### src/rtl/instr_encoder_pkg.sv
// Shared types for the RV32I instruction encoder: format enum, opcode constants, FSM states.
// The format encoding matches the core's ImmSrc encoding so descriptors can be reused verbatim.
package instr_encoder_pkg;

    typedef enum logic [2:0] {
        FMT_I = 3'b000,
        FMT_S = 3'b001,
        FMT_B = 3'b010,
        FMT_J = 3'b011,
        FMT_U = 3'b100,
        FMT_R = 3'b101
    } fmt_e;

    localparam logic [6:0] OPC_OP     = 7'b0110011;
    localparam logic [6:0] OPC_OP_IMM = 7'b0010011;
    localparam logic [6:0] OPC_LOAD   = 7'b0000011;
    localparam logic [6:0] OPC_STORE  = 7'b0100011;
    localparam logic [6:0] OPC_BRANCH = 7'b1100011;
    localparam logic [6:0] OPC_JAL    = 7'b1101111;
    localparam logic [6:0] OPC_JALR   = 7'b1100111;
    localparam logic [6:0] OPC_LUI    = 7'b0110111;
    localparam logic [6:0] OPC_AUIPC  = 7'b0010111;

    typedef enum logic [1:0] {
        ST_IDLE = 2'b00,
        ST_LOAD = 2'b01,
        ST_DONE = 2'b10,
        ST_ERR  = 2'b11
    } state_e;

    // Shift-immediates (slli/srli/srai) carry a 5-bit shamt plus instruction bit 30.
    function automatic logic is_shift_imm(input logic [6:0] op, input logic [2:0] funct3);
        return (op == OPC_OP_IMM) && ((funct3 == 3'b001) || (funct3 == 3'b101));
    endfunction

endpackage

### src/rtl/instr_encoder_pack.sv
// instr_pack: combinational field -> 32-bit RV32I word packer with illegal flag; zero latency, no handshake.
// INSTR_ENC_RANGE_CHECK_EN adds immediate range checks; otherwise immediates are truncated to the encoded bits.
module instr_pack
    import instr_encoder_pkg::*;
(
    input  logic [2:0]  fmt,
    input  logic [6:0]  op,
    input  logic [2:0]  funct3,
    input  logic        funct7b5,
    input  logic [4:0]  rd,
    input  logic [4:0]  rs1,
    input  logic [4:0]  rs2,
    input  logic [31:0] imm,
    output logic [31:0] word,
    output logic        illegal
);

    logic fmt_bad;
    logic range_ok;
    logic shift_imm;

    assign shift_imm = is_shift_imm(op, funct3);

    always_comb begin
        word    = 32'h0000_0000;
        fmt_bad = 1'b0;
        case (fmt_e'(fmt))
            FMT_R: word = {1'b0, funct7b5, 5'b00000, rs2, rs1, funct3, rd, op};
            FMT_I: begin
                if (shift_imm) begin
                    word = {1'b0, funct7b5, 5'b00000, imm[4:0], rs1, funct3, rd, op};
                end else begin
                    word = {imm[11:0], rs1, funct3, rd, op};
                end
            end
            FMT_S: word = {imm[11:5], rs2, rs1, funct3, imm[4:0], op};
            FMT_B: word = {imm[12], imm[10:5], rs2, rs1, funct3, imm[4:1], imm[11], op};
            FMT_U: word = {imm[31:12], rd, op};
            FMT_J: word = {imm[20], imm[10:1], imm[11], imm[19:12], rd, op};
            default: fmt_bad = 1'b1;
        endcase
    end

`ifdef INSTR_ENC_RANGE_CHECK_EN
    // A value fits in N signed bits when bits 31:N-1 are all copies of the sign.
    always_comb begin
        range_ok = 1'b1;
        case (fmt_e'(fmt))
            FMT_I: begin
                if (shift_imm) begin
                    range_ok = ~|imm[31:5];
                end else begin
                    range_ok = (&imm[31:11]) | (~|imm[31:11]);
                end
            end
            FMT_S:   range_ok = (&imm[31:11]) | (~|imm[31:11]);
            FMT_B:   range_ok = ((&imm[31:12]) | (~|imm[31:12])) & ~imm[0];
            FMT_J:   range_ok = ((&imm[31:20]) | (~|imm[31:20])) & ~imm[0];
            FMT_U:   range_ok = ~|imm[11:0];
            default: range_ok = 1'b1;
        endcase
    end
`else
    assign range_ok = 1'b1;
`endif

    assign illegal = fmt_bad | ~range_ok;

endmodule

### src/rtl/instr_encoder.sv
// instr_encoder: streams field-level RV32I descriptors into consecutive instruction-memory words.
// Latency: accept at edge N -> we/waddr/wdata valid in cycle N+1; one descriptor per cycle.
// Backpressure: in_ready high only in LOAD. Optional INSTR_ENC_RANGE_CHECK_EN (inside instr_pack).
module instr_encoder
    import instr_encoder_pkg::*;
#(
    parameter int DEPTH = 64,
    parameter int AW    = $clog2(DEPTH)
) (
    input  logic          clk,
    input  logic          reset,
    input  logic          start,
    input  logic          in_valid,
    output logic          in_ready,
    input  logic [2:0]    in_fmt,
    input  logic [6:0]    in_op,
    input  logic [2:0]    in_funct3,
    input  logic          in_funct7b5,
    input  logic [4:0]    in_rd,
    input  logic [4:0]    in_rs1,
    input  logic [4:0]    in_rs2,
    input  logic [31:0]   in_imm,
    input  logic          in_last,
    output logic          we,
    output logic [AW-1:0] waddr,
    output logic [31:0]   wdata,
    output logic [AW:0]   count,
    output logic          done,
    output logic          full,
    output logic          err
);

    state_e        state_q, state_d;
    logic [AW-1:0] ptr_q, ptr_d;
    logic [AW:0]   count_q, count_d;
    logic          we_q, we_d;
    logic [AW-1:0] waddr_q, waddr_d;
    logic [31:0]   wdata_q, wdata_d;
    logic          err_q, err_d;

    logic [31:0]   packed_word;
    logic          packed_illegal;
    logic          accept;
    logic          at_last_word;
    logic          restart;

    instr_pack u_pack (
        .fmt      (in_fmt),
        .op       (in_op),
        .funct3   (in_funct3),
        .funct7b5 (in_funct7b5),
        .rd       (in_rd),
        .rs1      (in_rs1),
        .rs2      (in_rs2),
        .imm      (in_imm),
        .word     (packed_word),
        .illegal  (packed_illegal)
    );

    assign accept       = in_valid & in_ready;
    assign at_last_word = (ptr_q == AW'(DEPTH - 1));
    assign restart      = start & (state_q != ST_LOAD);

    always_ff @(posedge clk) begin
        if (reset) begin
            state_q <= ST_IDLE;
        end else begin
            state_q <= state_d;
        end
    end

    always_comb begin
        state_d = state_q;
        case (state_q)
            ST_IDLE, ST_DONE, ST_ERR: begin
                if (start) begin
                    state_d = ST_LOAD;
                end
            end
            ST_LOAD: begin
                if (accept) begin
                    if (packed_illegal) begin
                        state_d = ST_ERR;
                    end else if (in_last || at_last_word) begin
                        state_d = ST_DONE;
                    end
                end
            end
            default: state_d = ST_IDLE;
        endcase
    end

    // done waits for the final write to retire so a reader sees count complete.
    always_comb begin
        in_ready = (state_q == ST_LOAD);
        done     = (state_q == ST_DONE) & ~we_q;
    end

    always_comb begin
        ptr_d   = ptr_q;
        count_d = count_q + {{AW{1'b0}}, we_q};
        we_d    = 1'b0;
        waddr_d = waddr_q;
        wdata_d = wdata_q;
        err_d   = err_q;
        if (restart) begin
            ptr_d   = '0;
            count_d = '0;
            err_d   = 1'b0;
        end
        if (accept) begin
            if (packed_illegal) begin
                err_d = 1'b1;
            end else begin
                we_d    = 1'b1;
                waddr_d = ptr_q;
                wdata_d = packed_word;
                ptr_d   = ptr_q + 1'b1;
            end
        end
    end

    always_ff @(posedge clk) begin
        if (reset) begin
            ptr_q   <= '0;
            count_q <= '0;
            we_q    <= 1'b0;
            waddr_q <= '0;
            wdata_q <= 32'h0000_0000;
            err_q   <= 1'b0;
        end else begin
            ptr_q   <= ptr_d;
            count_q <= count_d;
            we_q    <= we_d;
            waddr_q <= waddr_d;
            wdata_q <= wdata_d;
            err_q   <= err_d;
        end
    end

    assign we    = we_q;
    assign waddr = waddr_q;
    assign wdata = wdata_q;
    assign count = count_q;
    assign full  = (count_q == (AW + 1)'(DEPTH));
    assign err   = err_q;

endmodule
### config.mk
export PLATFORM = asap7
export DESIGN_NAME = instr_encoder
export DESIGN_NICKNAME = d
export VERILOG_FILES = /design/src/rtl/instr_encoder_pkg.sv /design/src/rtl/instr_encoder_pack.sv /design/src/rtl/instr_encoder.sv
export SDC_FILE = /design/constraint.sdc
export NUM_CORES = 1
export LEC_CHECK = 0
export BUFFER_PORTS_ARGS = -buffer_cell BUFx2_ASAP7_75t_R
export CORE_MARGIN = 1.2
export CORE_UTILIZATION = 51
export CORNER = TC
export DETAILED_ROUTE_END_ITERATION = 16
export PLACE_DENSITY = 0.9
export SYNTH_ARGS = -nofsm -noshare
export SYNTH_HDL_FRONTEND = slang
export SYNTH_SLANG_ARGS = --single-unit
### constraint.sdc
# times in ps, capacitances in fF
create_clock -name clk -period 330 [get_ports clk]
set_clock_uncertainty 20 [all_clocks]
set_input_delay 33 -clock clk [delete_from_list [all_inputs] [get_ports clk]]
set_output_delay 33 -clock clk [all_outputs]
set_load 2 [all_outputs]
### asap7_excerpts/config.mk
# Excerpt of asap7/config.mk
# A value set with ?= is a default, which the design's own settings replace.
export DONT_USE_CELLS          = *x1p*_ASAP7* *xp*_ASAP7*
export DONT_USE_CELLS          += SDF* ICG*
export IO_PLACER_H             ?= M4
export IO_PLACER_V             ?= M5
export PLACE_DENSITY ?= 0.60
export MIN_ROUTING_LAYER       ?= M2
export MIN_CLK_ROUTING_LAYER   ?= M4
export MAX_ROUTING_LAYER       ?= M7
### asap7_excerpts/tech.lef
# Excerpt of asap7/lef/asap7_tech_1x_201209.lef
LAYER M2
  TYPE ROUTING ;
  DIRECTION HORIZONTAL ;
  WIDTH 0.018 ;
  PITCH 0.045 0.036 ;
END M2
LAYER M3
  TYPE ROUTING ;
  DIRECTION VERTICAL ;
  PITCH 0.036 ;
  WIDTH 0.018 ;
END M3
LAYER M4
  TYPE ROUTING ;
  DIRECTION HORIZONTAL ;
  PITCH 0.048 ;
  WIDTH 0.024 ;
END M4
LAYER M5
  TYPE ROUTING ;
  DIRECTION VERTICAL ;
  PITCH 0.048 ;
  WIDTH 0.024 ;
END M5
LAYER M6
  TYPE ROUTING ;
  DIRECTION HORIZONTAL ;
  PITCH 0.064 ;
  WIDTH 0.032 ;
END M6
LAYER M7
  TYPE ROUTING ;
  DIRECTION VERTICAL ;
  PITCH 0.064 ;
  WIDTH 0.032 ;
  TYPE ROUTING ;
  DIRECTION VERTICAL ;
END M7
# Excerpt of asap7/lef/asap7sc7p5t_28_R_1x_220121a.lef
SITE asap7sc7p5t
  CLASS CORE ;
  SIZE 0.054 BY 0.270 ;
END asap7sc7p5t
### asap7_excerpts/setRC.tcl
# Excerpt of asap7/setRC.tcl
# Resistance in kohm and capacitance in fF, per um of wire. Final timing uses extracted values instead.
set_layer_rc -layer M2 -resistance 4.62311E-02 -capacitance 1.84542E-01
set_layer_rc -layer M3 -resistance 3.63251E-02 -capacitance 1.53955E-01
set_layer_rc -layer M4 -resistance 2.03083E-02 -capacitance 1.89434E-01
set_layer_rc -layer M5 -resistance 1.93005E-02 -capacitance 1.71593E-01
set_layer_rc -layer M6 -resistance 1.18619E-02 -capacitance 1.76146E-01
set_layer_rc -layer M7 -resistance 1.25311E-02 -capacitance 1.47030E-01
set_wire_rc -signal -resistance 3.23151E-02 -capacitance 1.73323E-01
set_wire_rc -clock -resistance 5.13971E-02 -capacitance 1.44549E-01
### asap7_excerpts/cells.lib
/* Excerpt of the cell library that the flow read, with its values unchanged. It holds, for a
   selection of cell families, the type with the most total area after synthesis of run 1. Some
   cells of the worst setup path after synthesis of run 1 are included. Delay tables are given for
   some arcs of that path. Units and nominal conditions, the same in each file, are given once.
   Other cells, attributes and tables are omitted. */
/* asap7/lib/NLDM/asap7sc7p5t_AO_RVT_TT_nldm_211120.lib.gz */
library (asap7sc7p5t_AO_RVT_TT_nldm_211120) {
  delay_model : table_lookup;
  capacitive_load_unit (1,ff);
  leakage_power_unit : "1pW";
  time_unit : "1ps";
  voltage_unit : "1V";
  input_threshold_pct_fall : 50;
  input_threshold_pct_rise : 50;
  nom_temperature : 25;
  nom_voltage : 0.7;
  output_threshold_pct_fall : 50;
  output_threshold_pct_rise : 50;
  slew_lower_threshold_pct_fall : 10;
  slew_lower_threshold_pct_rise : 10;
  slew_upper_threshold_pct_fall : 90;
  slew_upper_threshold_pct_rise : 90;
  operating_conditions (PVT_0P7V_25C) {
    process : 1;
    temperature : 25;
    voltage : 0.7;
  }
  cell (AO221x1_ASAP7_75t_R) {
    area : 0.1458;
    leakage_power () {
      value : 116.07;
    }
    pin (Y) {
      direction : output;
      function : "(A1 * A2) + (B1 * B2) + (C)";
      max_capacitance : 46.08;
    }
    pin (A1) {
      direction : input;
      capacitance : 0.47191;
    }
    pin (A2) {
      direction : input;
      capacitance : 0.437606;
    }
    pin (B1) {
      direction : input;
      capacitance : 0.517836;
    }
    pin (B2) {
      direction : input;
      capacitance : 0.484954;
    }
    pin (C) {
      direction : input;
      capacitance : 0.481658;
    }
  }
}
/* asap7/lib/NLDM/asap7sc7p5t_INVBUF_RVT_TT_nldm_220122.lib.gz */
library (asap7sc7p5t_INVBUF_RVT_TT_nldm_211120) {
  lu_table_template (delay_template_7x7_x1) {
    variable_1 : input_net_transition;
    variable_2 : total_output_net_capacitance;
  }
  cell (BUFx2_ASAP7_75t_R) {
    area : 0.0729;
    pin (Y) {
      direction : output;
      function : "A";
      max_capacitance : 92.16;
      timing () {
        related_pin : "A";
        timing_sense : positive_unate;
        timing_type : combinational;
        cell_fall (delay_template_7x7_x1) {
          index_1 ("5, 10, 20, 40, 80, 160, 320");
          index_2 ("1.44, 2.88, 5.76, 11.52, 23.04, 46.08, 92.16");
          values ( \
            "18.469, 21.5177, 26.7805, 36.4587, 55.2937, 92.8053, 167.651", \
            "20.1543, 23.2247, 28.4881, 38.1668, 57.0363, 94.5265, 169.396", \
            "23.8343, 26.8191, 32.0155, 41.7962, 60.6564, 98.2173, 173.081", \
            "30.2713, 33.4216, 38.7057, 48.4234, 67.1997, 104.667, 179.54", \
            "39.1506, 42.5447, 48.1008, 57.9234, 76.8625, 114.324, 189.127", \
            "51.4428, 55.2048, 61.1634, 71.2342, 90.1515, 127.804, 202.553", \
            "67.8243, 72.1925, 78.8022, 89.4095, 108.375, 145.638, 220.33" \
          );
        }
      }
    }
    pin (A) {
      direction : input;
      capacitance : 0.534279;
    }
  }
  cell (INVx1_ASAP7_75t_R) {
    area : 0.04374;
    leakage_power () {
      value : 51.1588;
    }
    pin (Y) {
      direction : output;
      function : "!A";
      max_capacitance : 46.08;
      timing () {
        related_pin : "A";
        timing_sense : negative_unate;
        timing_type : combinational;
        cell_fall (delay_template_7x7_x1) {
          index_1 ("5, 10, 20, 40, 80, 160, 320");
          index_2 ("0.72, 1.44, 2.88, 5.76, 11.52, 23.04, 46.08");
          values ( \
            "6.00518, 8.39622, 13.0781, 22.4237, 41.1426, 78.379, 153.031", \
            "7.71302, 10.1596, 14.8368, 24.1492, 42.761, 80.0613, 154.617", \
            "10.1061, 13.3743, 18.4017, 27.697, 46.399, 83.5346, 158.105", \
            "13.269, 17.8226, 24.5832, 35.049, 53.655, 90.7296, 165.181", \
            "17.3575, 23.7179, 33.1966, 47.1425, 68.0362, 105.158, 179.514", \
            "22.5185, 31.2389, 44.3655, 63.7283, 92.1292, 134.491, 208.906", \
            "28.6074, 40.4989, 58.5851, 85.3283, 124.678, 182.428, 267.697" \
          );
        }
      }
    }
    pin (A) {
      direction : input;
      capacitance : 0.619928;
    }
  }
}
/* asap7/lib/NLDM/asap7sc7p5t_OA_RVT_TT_nldm_211120.lib.gz */
library (asap7sc7p5t_OA_RVT_TT_nldm_211120) {
  cell (OA211x2_ASAP7_75t_R) {
    area : 0.11664;
    leakage_power () {
      value : 158.446;
    }
    pin (Y) {
      direction : output;
      function : "(A1 * B * C) + (A2 * B * C)";
      max_capacitance : 92.16;
    }
    pin (A1) {
      direction : input;
      capacitance : 0.488092;
    }
    pin (A2) {
      direction : input;
      capacitance : 0.516908;
    }
    pin (B) {
      direction : input;
      capacitance : 0.393812;
    }
    pin (C) {
      direction : input;
      capacitance : 0.404454;
    }
  }
}
/* asap7/lib/NLDM/asap7sc7p5t_SEQ_RVT_TT_nldm_220123.lib */
library (asap7sc7p5t_SEQ_RVT_TT_nldm_220123) {
  lu_table_template (delay_template_7x7) {
    variable_1 : input_net_transition;
    variable_2 : total_output_net_capacitance;
  }
  cell (DFFHQNx1_ASAP7_75t_R) {
    area : 0.2916;
    leakage_power () {
      value : 229.737;
    }
    pin (QN) {
      direction : output;
      function : "IQN";
      max_capacitance : 46.08;
      timing () {
        related_pin : "CLK";
        timing_sense : non_unate;
        timing_type : rising_edge;
        cell_rise (delay_template_7x7) {
          index_1 ("5, 10, 20, 40, 80, 160, 320");
          index_2 ("0.72, 1.44, 2.88, 5.76, 11.52, 23.04, 46.08");
          values ( \
            "46.8856, 51.7585, 59.6949, 73.0025, 96.6372, 142.289, 233.065", \
            "48.6113, 53.4897, 61.4278, 74.7336, 98.3684, 144.016, 234.801", \
            "51.8696, 56.7494, 64.6866, 77.9935, 101.628, 147.28, 238.056", \
            "57.2704, 62.1524, 70.0953, 83.3979, 107.046, 152.682, 243.462", \
            "64.7174, 69.5804, 77.5282, 90.8352, 114.478, 160.117, 250.894", \
            "74.8327, 79.7006, 87.6505, 100.964, 124.6, 170.263, 261.046", \
            "88.0252, 92.9301, 100.866, 114.184, 137.832, 183.475, 274.383" \
          );
        }
      }
    }
    pin (CLK) {
      direction : input;
      capacitance : 0.474736;
    }
    pin (D) {
      direction : input;
      capacitance : 0.558822;
    }
    ff (IQN,IQNN) {
      clocked_on : "CLK";
      next_state : "!D";
    }
  }
}
**After elaboration in Yosys (flattened, before gate mapping)**

Index checks and enable logic that the tools add are counted.
Widths: inputs -> output; s select.

- Register bits after elaboration: 55
- Bits in latches: 0
- Memory bits (writable): 0
- Memory bits (read-only): 0
- Input bits: 66
- Output and inout bits: 50
- Word-level logic and storage cells: 56
- Memories kept: 0

- Add/subtract/negate cells: 2
- Multipliers: 0
- Divide/modulo/power cells: 0
- $lt $le $gt $ge: 0
- Equality and inequality tests: 17
- Shifts and indexed selects: 0
- Multiplexer cells: 14
- Bitwise operators: 5
- Reduce and logical (&&, ||, !) cells: 11

Operator list:

| cell | count |
|---|---|
| $pmux 32 s6 | 1 |
| $mux 32 | 1 |
| $mux 6 | 3 |
| $eq 3x3->1 const B | 3 |
| $mux 2 | 4 |
| $add 7x1->7 | 1 |
| $eq 7x5->1 const B | 1 |
| $eq 7x7->1 const B | 1 |
| $add 6x1->6 const B | 1 |
| $eq 3x1->1 const B | 2 |
| $eq 3x2->1 const B | 2 |
| $eq 6x6->1 const B | 1 |
| $reduce_or 6->1 | 1 |
| $eq 2x2->1 const B | 2 |
| $mux 1 | 4 |
| $ne 2x1->1 const B | 2 |
| $pmux 2 s2 | 1 |
| $reduce_or 2->1 | 2 |
| $and 1x1->1 | 3 |
| $logic_not 3->1 | 1 |
| $ne 3x2->1 const B | 1 |
| $reduce_and 3->1 | 1 |
| $reduce_or 3->1 | 1 |
| $eq 2x1->1 const B | 1 |
| other kinds (6) | 8 |

**Logic depth before layout (Yosys ltp)**

Gate-level depths: netlist of run 1.

- Word-level depth: 6
- Mapped depth: 6
- Mapped depth without buffers: 5

**Modules after synthesis**

Synthesis of run 1 repeated with hierarchy kept, for this count alone.

- Cell total of the unflattened synthesis: 391
- Area total of the unflattened synthesis: 46.685 µm²

Modules (own cells, without submodules):

| module | instances | cells an instance | area each (µm²) | sequential area each (µm²) |
|---|---|---|---|---|
| instr_encoder | 1 | 264 | 33.738 | 16.038 |
| instr_pack | 1 | 127 | 12.947 | 0.000 |

**Worst setup path after synthesis of run 1**

No wires, ideal clock.

- Path type: reg-to-reg
- Start: reg state_q[1]
- End: reg wdata_q[1] (netlist: wdata[1])
- Setup time: 20.2 ps
- Arrival time: 237.7 ps
- Required time: 289.8 ps
- Slack: 52.2 ps
- Cell stages (with the launch flop): 7
- Buffers on the path: 2
- Period minus slack after synthesis: 277.8 ps
- Cells stage by stage: DFFHQNx1 -> INVx1 -> OR4x1 -> BUFx6f -> BUFx2 -> NAND2x1 -> OA211x2

- Word-level cells in the longest chain between the ends: 3

Ends and longest elaborated chain:

| element | line | text |
|---|---|---|
| from (decl) | instr_encoder.sv:33 | `state_e state_q, state_d;` |
| from (signal assigned) | instr_encoder.sv:68 | `state_q <= state_d;` |
| $eq 2x1->1 | instr_encoder.sv:95 | `in_ready = (state_q == ST_LOAD);` |
| $and 1x1->1 | instr_encoder.sv:60 | `assign accept = in_valid & in_ready;` |
| $reduce_and 2->1 (no line) | - |  |
| to (signal assigned) | instr_encoder.sv:136 | `wdata_q <= wdata_d;` |
| to (decl) | instr_encoder.sv:38 | `logic [31:0] wdata_q, wdata_d;` |

No other way between the ends.
A chain may end at the register's enable or synchronous reset.

**Worst setup path after layout of run 1**

- Start: reg state_q[1]
- End: reg wdata_q[12] (netlist: wdata[12])

The elaborated chain is that of the path after synthesis.

**The excerpt's cells in the synthesized netlist of run 1**

Instances and area:

| cell | count | total area (µm²) |
|---|---|---|
| DFFHQNx1 | 55 | 16.038 |
| OA211x2 | 39 | 4.549 |
| AO221x1 | 21 | 3.062 |
| INVx1 | 64 | 2.799 |
| BUFx2 | 16 | 1.166 |
| types not in the excerpt (23) | 117 | 11.737 |
| total | 312 | 39.351 |

**Cell delays on the worst setup path before layout of run 1**

No wires, ideal clock.

- Path type: reg-to-reg
- Clock arrival at the launching flip-flop: 0.0 ps

Arcs:

| cell | timing arc | edge in and out | input transition (ps) | output load (fF) | arc delay (ps) | output arrival (ps) |
|---|---|---|---|---|---|---|
| DFFHQNx1 | CLK to QN | rise to rise | 0.0 | 2.60 | 56.4 | 56.4 |
| INVx1 | A to Y | rise to fall | 34.8 | 3.18 | 24.0 | 80.5 |
| OR4x1 | B to Y | fall to fall | 28.3 | 3.33 | 51.8 | 132.3 |
| BUFx6f | A to Y | fall to fall | 31.8 | 5.76 | 27.1 | 159.4 |
| BUFx2 | A to Y | fall to fall | 11.9 | 9.90 | 36.1 | 195.6 |
| NAND2x1 | B to Y | fall to rise | 37.2 | 0.39 | 15.1 | 210.7 |
| OA211x2 | B to Y | rise to rise | 15.7 | 0.56 | 27.0 | 237.7 |

- Arrival time: 237.7 ps
- Required time: 289.8 ps
- Slack: 52.2 ps

==> results of run 1 <==
cell families (layout without fill, tap and decap cells):
group	Yosys count	after routing	share of synthesized area
AO/OA/AOI/OAI	92	92	0.283
buffers and inverters	81	244	0.104
AND/OR/NAND/NOR	79	79	0.185
flip-flops	55	55	0.408
XOR/XNOR	5	5	0.0204
synthesized netlist by cell type (all sizes together), types with 5 or more instances:
master | number | share of area
AO21 | 11 | 0.024
AND3 | 15 | 0.033
OR3 | 8 | 0.018
AO221 | 21 | 0.078
OA211 | 39 | 0.12
DFFHQN | 55 | 0.41
AOI21 | 6 | 0.018
AND4 | 7 | 0.018
INV | 64 | 0.071
AND2 | 10 | 0.024
AO32 | 5 | 0.015
BUF | 17 | 0.033
NAND2 | 23 | 0.051
NOR2 | 5 | 0.011
worst max-delay path, cell delays in order (launching register included):
cell	delay (ps)
DFFHQNx1	73
INVx1	27
OR4x1	68
BUFx4f	46
AO221x1	41
OA211x2	36
power by group through the flow:
stage / clock network, uW / logic, uW / registers (uW)
4_1_cts: 124 / 101 / 221
3_5_place_dp: 0 / 94.2 / 230
3_3_place_gp: 0 / 92.7 / 230
5_1_grt: 130 / 110 / 222
6_report: 123 / 106 / 221
2_1_floorplan: 0 / 61.9 / 229
path summary, 6_finish.rpt:
check                  start         to
setup / recovery  state_q[1]  wdata[12]
hold / removal         reset         we
setup reg to reg  state_q[1]  wdata[12]
hold reg to reg          err        err
repair_timing:
item                                    4_1_cts  5_1_grt
resized for setup                             0        1
setup buffers                                 0        0
endpoints found under the hold margin        19       12
endpoints found under the setup margin        0       11
hold buffers                                 31       19
per-stage QoR:
stage | utilization | hold slack, ps | total power [uW] | cells | worst slack (ps)
finish | 0.737 | 2.36 | 450 | 537 | 8.03
global route | 0.737 | -0.507 | 462 | 537 | 4.32
CTS | 0.718 | 0.365 | 446 | 518 | 8.67
detailed placement | 0.672 | 35.4 | 324 | 479 | 14.9
global placement | 0.672 | 34.8 | 322 | 479 | 23.2
floorplan | - | 7.71 | 291 | 312 | 52.2
final cells by class:
cell class,count,area (sq um),share of cell area
well taps,62,1.81,0.0337
flip-flops and latches,55,16.0,0.299
inverters,64,2.80,0.0522
multi-input cells,176,19.2,0.358
clock buffers,8,1.08,0.0201
repair buffers,172,12.7,0.237
layer usage:
layer | vias to the layer above | track usage | wire length (um)
M7 | - | 0 | 0
M3 | 343 | 0.188 | 496
M6 | 0 | 0 | 0
M1 | 1417 | - | -
M2 | 1869 | 0.213 | 350
M5 | 0 | 0.0374 | 72
M4 | 72 | 0.0278 | 136
sequential cells by signal, summed over array words and instances (netlist names):
register and flops:
wdata 32, count 7, ptr_q 6, waddr 6, state_q 2, err 1, we 1
==> results.toml, run 1 <==
[pwr]
switching_share = 0.266
power-per-cell-area_nw_per_um2 = 8380
seqPwrFrac = 0.491
leakagePower_uw = 0.0496
clkPwrFrac = 0.274
intPower_uw = 330
vdd_ir_drop_max_mv = 2.71
combPwrFrac = 0.235
p_switching_uw = 120

[cts]
clk-insertion-delay-late_ps = 59
cts_root_buf = "BUFx2"
cts_buffer_depth = 2
cts_tree = "done"
clkTransAtPathRegs_ps = 50
cts_made_buffers = 5
cts_sinks = 55
cts-htree-levels = 2

[route]
drcViolationCount = 0
drt-pass1-iter-count = 4
vias = 3701
ant_nets = 0
drt_iter0_drc = 146
drt-vias-per-instance = 6.89
routedWlPerCell_um = 1.96
wl_um = 1060

[logic_synthesis]
netlist_area_sq_um = 39.4
syn_nets = 378
async_flop_share = 0
ys_seq_area_frac = 0.408
avgSynthCellArea_sq_um = 0.126
synthCells = 312
ys_seq_elements = 55
ys.warnings.count = 1
synthFlopType = "DFFHQNx1"
ys_types = 28

[critical_path]
cp_data_required_time_ps = 372
rr_worst_depth = 5
critPathCaptureType = "flip-flop"
arrival_ps = 364
worstPathMaxFanout = 29
path_class = "reg -> reg"
rrSetupSlack_ps = 8
startpoint_type = "flip-flop"

[global_routing]
grt_max_degree = 34
grt.total_usage = 0.0958
grt_pass1_wl_um = 1550
grt_pass1_vias = 3315
grt_overflow_total = 0

[finish]
fill_cells = 349
final_common_cell = "BUFx2"
design_area_sq_um = 53.7
syn2layout_area_growth_pct = 36.3
antennaDiodeCount = 0
finalNetCount = 540
drive_gt1_frac = 0.509
layout_common_cells = "171 x BUFx2, 64 x INVx1, 55 x DFFHQNx1, 39 x OA211x2, 23 x NAND2x1"

[sta]
clock.fmax_mhz = 3110
finalCritPeriodShare = 0.976
hold_viol = 0
worst_slew_pin_slew_ps = 88.3
slew-limit-headroom = 0.724
slew_viol_final = 0
rsz0062_at_grt = "false"
fin_crit_ps = 322
setup_viol = 0
tns_ps = 0

[run_status]
status = "completed"

[worst_hold_path]
hold_path_depth = 4
min_path_type = "in -> reg"

[place]
placed_area_sq_um = 48.9
place.gp.congestion = 0.525
place_hpwl_um = 776
io_buffers = 115

[die]
die-area_sq_um = 125
die_h_um = 11.2
initial_core_util = 0.541
rows = 31
ioPinCount = 116
fp.dieW_um = 11.2
core-area_sq_um = 72.8

[flow_run]
max_cap_viol_count = 0
Note: power is estimated with default switching activity, not from simulation.
==> run 2, diff against run 1 <==
- CELL_PAD_IN_SITES_DETAIL_PLACEMENT: default -> 1
- CELL_PAD_IN_SITES_GLOBAL_PLACEMENT: default -> 1
- CORE_UTILIZATION: 51 -> 40
- PLACE_DENSITY: 0.9 -> 0.91
- SYNTH_HIERARCHICAL: default -> 1
- SYNTH_MINIMUM_KEEP_SIZE: default -> 0
==> results.toml, run 2 <==
[run_status]
status = "completed"

[place]
io_buffers = 115
post-place-ws_ps = 19.1
place_hpwl_um = 970
place.gp.congestion = 0.543

[cts]
clk-insertion-delay-late_ps = 59
postCtsSetupRepairBufs = 0
cts_tree = "done"
cts_made_buffers = 5
cts_buffer_depth = 2
cts_root_buf = "BUFx4"
cts-htree-levels = 2
cts_sinks = 55
clkTransAtPathRegs_ps = 29
cts.repair.resized = 0

[sta]
hold_viol = 0
setup_viol = 0
slew_viol_final = 0
timing.final.ws_setup_ps = 58.0
tns_ps = 0
finalCritPeriodShare = 0.824
fin_crit_ps = 272
slew-limit-headroom = 0.707
rsz0062_at_grt = "false"
worst_slew_pin_slew_ps = 93.7
clock.fmax_mhz = 3680
hold-worst-slack_ps = 3.40

[pwr]
p_total_uw = 435
vdd_ir_drop_max_mv = 3.19
leakagePower_uw = 0.0530
power-per-cell-area_nw_per_um2 = 7500

[finish]
layout_common_cells = "119 x BUFx2, 63 x INVx1, 55 x DFFHQNx1, 43 x OA211x2, 36 x OR2x2"
register_area_sq_um = 16.0
final_common_cell = "BUFx2"
multi_input_comb_area_sq_um = 25.8
largest_reg_flops = 32
fill_cells = 839
drive_gt1_frac = 0.523
syn2layout_area_growth_pct = 24.1
antennaDiodeCount = 0
finalNetCount = 574

[global_routing]
grt_overflow_total = 0
grt_max_degree = 26
grt.total_usage = 0.0826
grt_pass1_vias = 4037
grt_pass1_wl_um = 1930

[critical_path]
cpMostUsedCell = "AND4x1"
worstPathMaxFanout = 5
startpoint = "count[4]"
cp_top_family = "flip-flops"
crit_slowest_cell = "DFFHQNx1"
cpPeakStageDelay_ps = 71
path_class = "reg -> out"
arrival_ps = 219
r2r_start = "state_q[1]"
path_cells = "AND4x1, AND4x1, BUFx2"
cp_data_required_time_ps = 277
critPathCaptureType = "output pin"
startpoint_type = "flip-flop"
crit_buf_inv = 1

[die]
initial_core_util = 0.413
ioPinCount = 116
fp.dieW_um = 13.2
core-area_sq_um = 113
die-area_sq_um = 174
rows = 39
die_h_um = 13.2

[route]
drt-vias-per-instance = 6.78
routedWlPerCell_um = 2.04
wl_um = 1200
drcViolationCount = 0
drt-pass1-iter-count = 3
ant_nets = 0
vias = 3980
drt_iter0_drc = 59

[logic_synthesis]
synthTopCellsByArea = "DFFHQNx1 34%, OA211x2 11%, AO22x1 8.4%, OR2x2 6.7%, INVx1 5.9%"
syn_nets = 457
ys_seq_elements = 55
avgSynthCellArea_sq_um = 0.119
synthFlopType = "DFFHQNx1"
synth_top_area_frac = 0.344
yosysMostFrequentCell = "INVx1"
yosys-top-cells-count = "63 x INVx1, 55 x DFFHQNx1, 43 x OA211x2"
yosysTopAreaCell = "DFFHQNx1"
async_flop_share = 0
ys_types = 32
netlist_area_sq_um = 46.7
ys.warnings.count = 33
ys_seq_area_frac = 0.344
synthCells = 391

[worst_hold_path]
hold_start = "in_last"
min_path_type = "in -> reg"

[flow_run]
max_cap_viol_count = 0
-- run 2: layer usage --
| metal | share of wire | global-route usage | wire length [um] | vias to the layer above |
|---|---|---|---|---|
| M1 | - | - | - | 1598 |
| M6 | 0 | 0 | 0 | 0 |
| M7 | 0 | 0 | 0 | - |
| M4 | 0.11 | 0.0390 | 128 | 54 |
| M2 | 0.37 | 0.170 | 444 | 2091 |
| M5 | 0.046 | 0.0274 | 55 | 0 |
| M3 | 0.47 | 0.166 | 569 | 237 |
-- run 2: report_power, final --
part           leakage (uW)  internal [uW]  switching [uW]  total, uW
Combinational        0.0397           58.8            52.1        111
Sequential           0.0122            211            4.53        215
Clock               0.00112           47.1            61.1        108
Total                0.0530            317             118        435
-- run 2: kinds of logic after synthesis --
logic type / after synthesis / share of synthesized area
AOI/OAI and AO/OA: 126 / 0.312
and+or+nand+nor: 119 / 0.231
buffers and inverters: 88 / 0.103
DFF: 55 / 0.344
xor gates and xnor gates: 3 / 0.0106
-- run 2: worst register-to-register path: cells and delay by family (launching register included) --
kind	cells	stage delay [ps]
flops	1	75
buf+inv	2	59
simple gates	2	81
compound gates	1	35
-- run 2: timing repair --
| action | 4_1_cts | 5_1_grt |
|---|---|---|
| hold buffers | 4 | 0 |
| endpoints found under the hold margin | 4 | 0 |
| endpoints found under the setup margin | 0 | 0 |
-- run 2: path summary, 6_finish.rpt --
path              cells past startpoint         end  slack [ps]
setup reg to reg                      5   wdata[15]          58
hold reg to reg                       2         err          48
setup / recovery                      3        full          58
hold / removal                        5  state_q[1]           3
-- run 2: cell type report --
class | instances | share of cell area
Tap cell | 78 | 0.0393
Clock buffer | 7 | 0.0143
Timing Repair Buffer | 134 | 0.173
Clock inverter | 1 | 0.00126
Inverter | 64 | 0.0488
Multi-Input combinational cell | 248 | 0.446
Sequential cell | 55 | 0.277
-- run 2: per-stage QoR --
| step | instance area (sq um) | util | instances |
|---|---|---|---|
| finish | 57.9 | 0.512 | 587 |
| CTS | 57.9 | 0.512 | 587 |
| detailed placement | 56.7 | 0.501 | 575 |
| global placement | 56.7 | 0.501 | 575 |
| global route | 57.9 | 0.512 | 587 |
| floorplan | 46.7 | - | 391 |
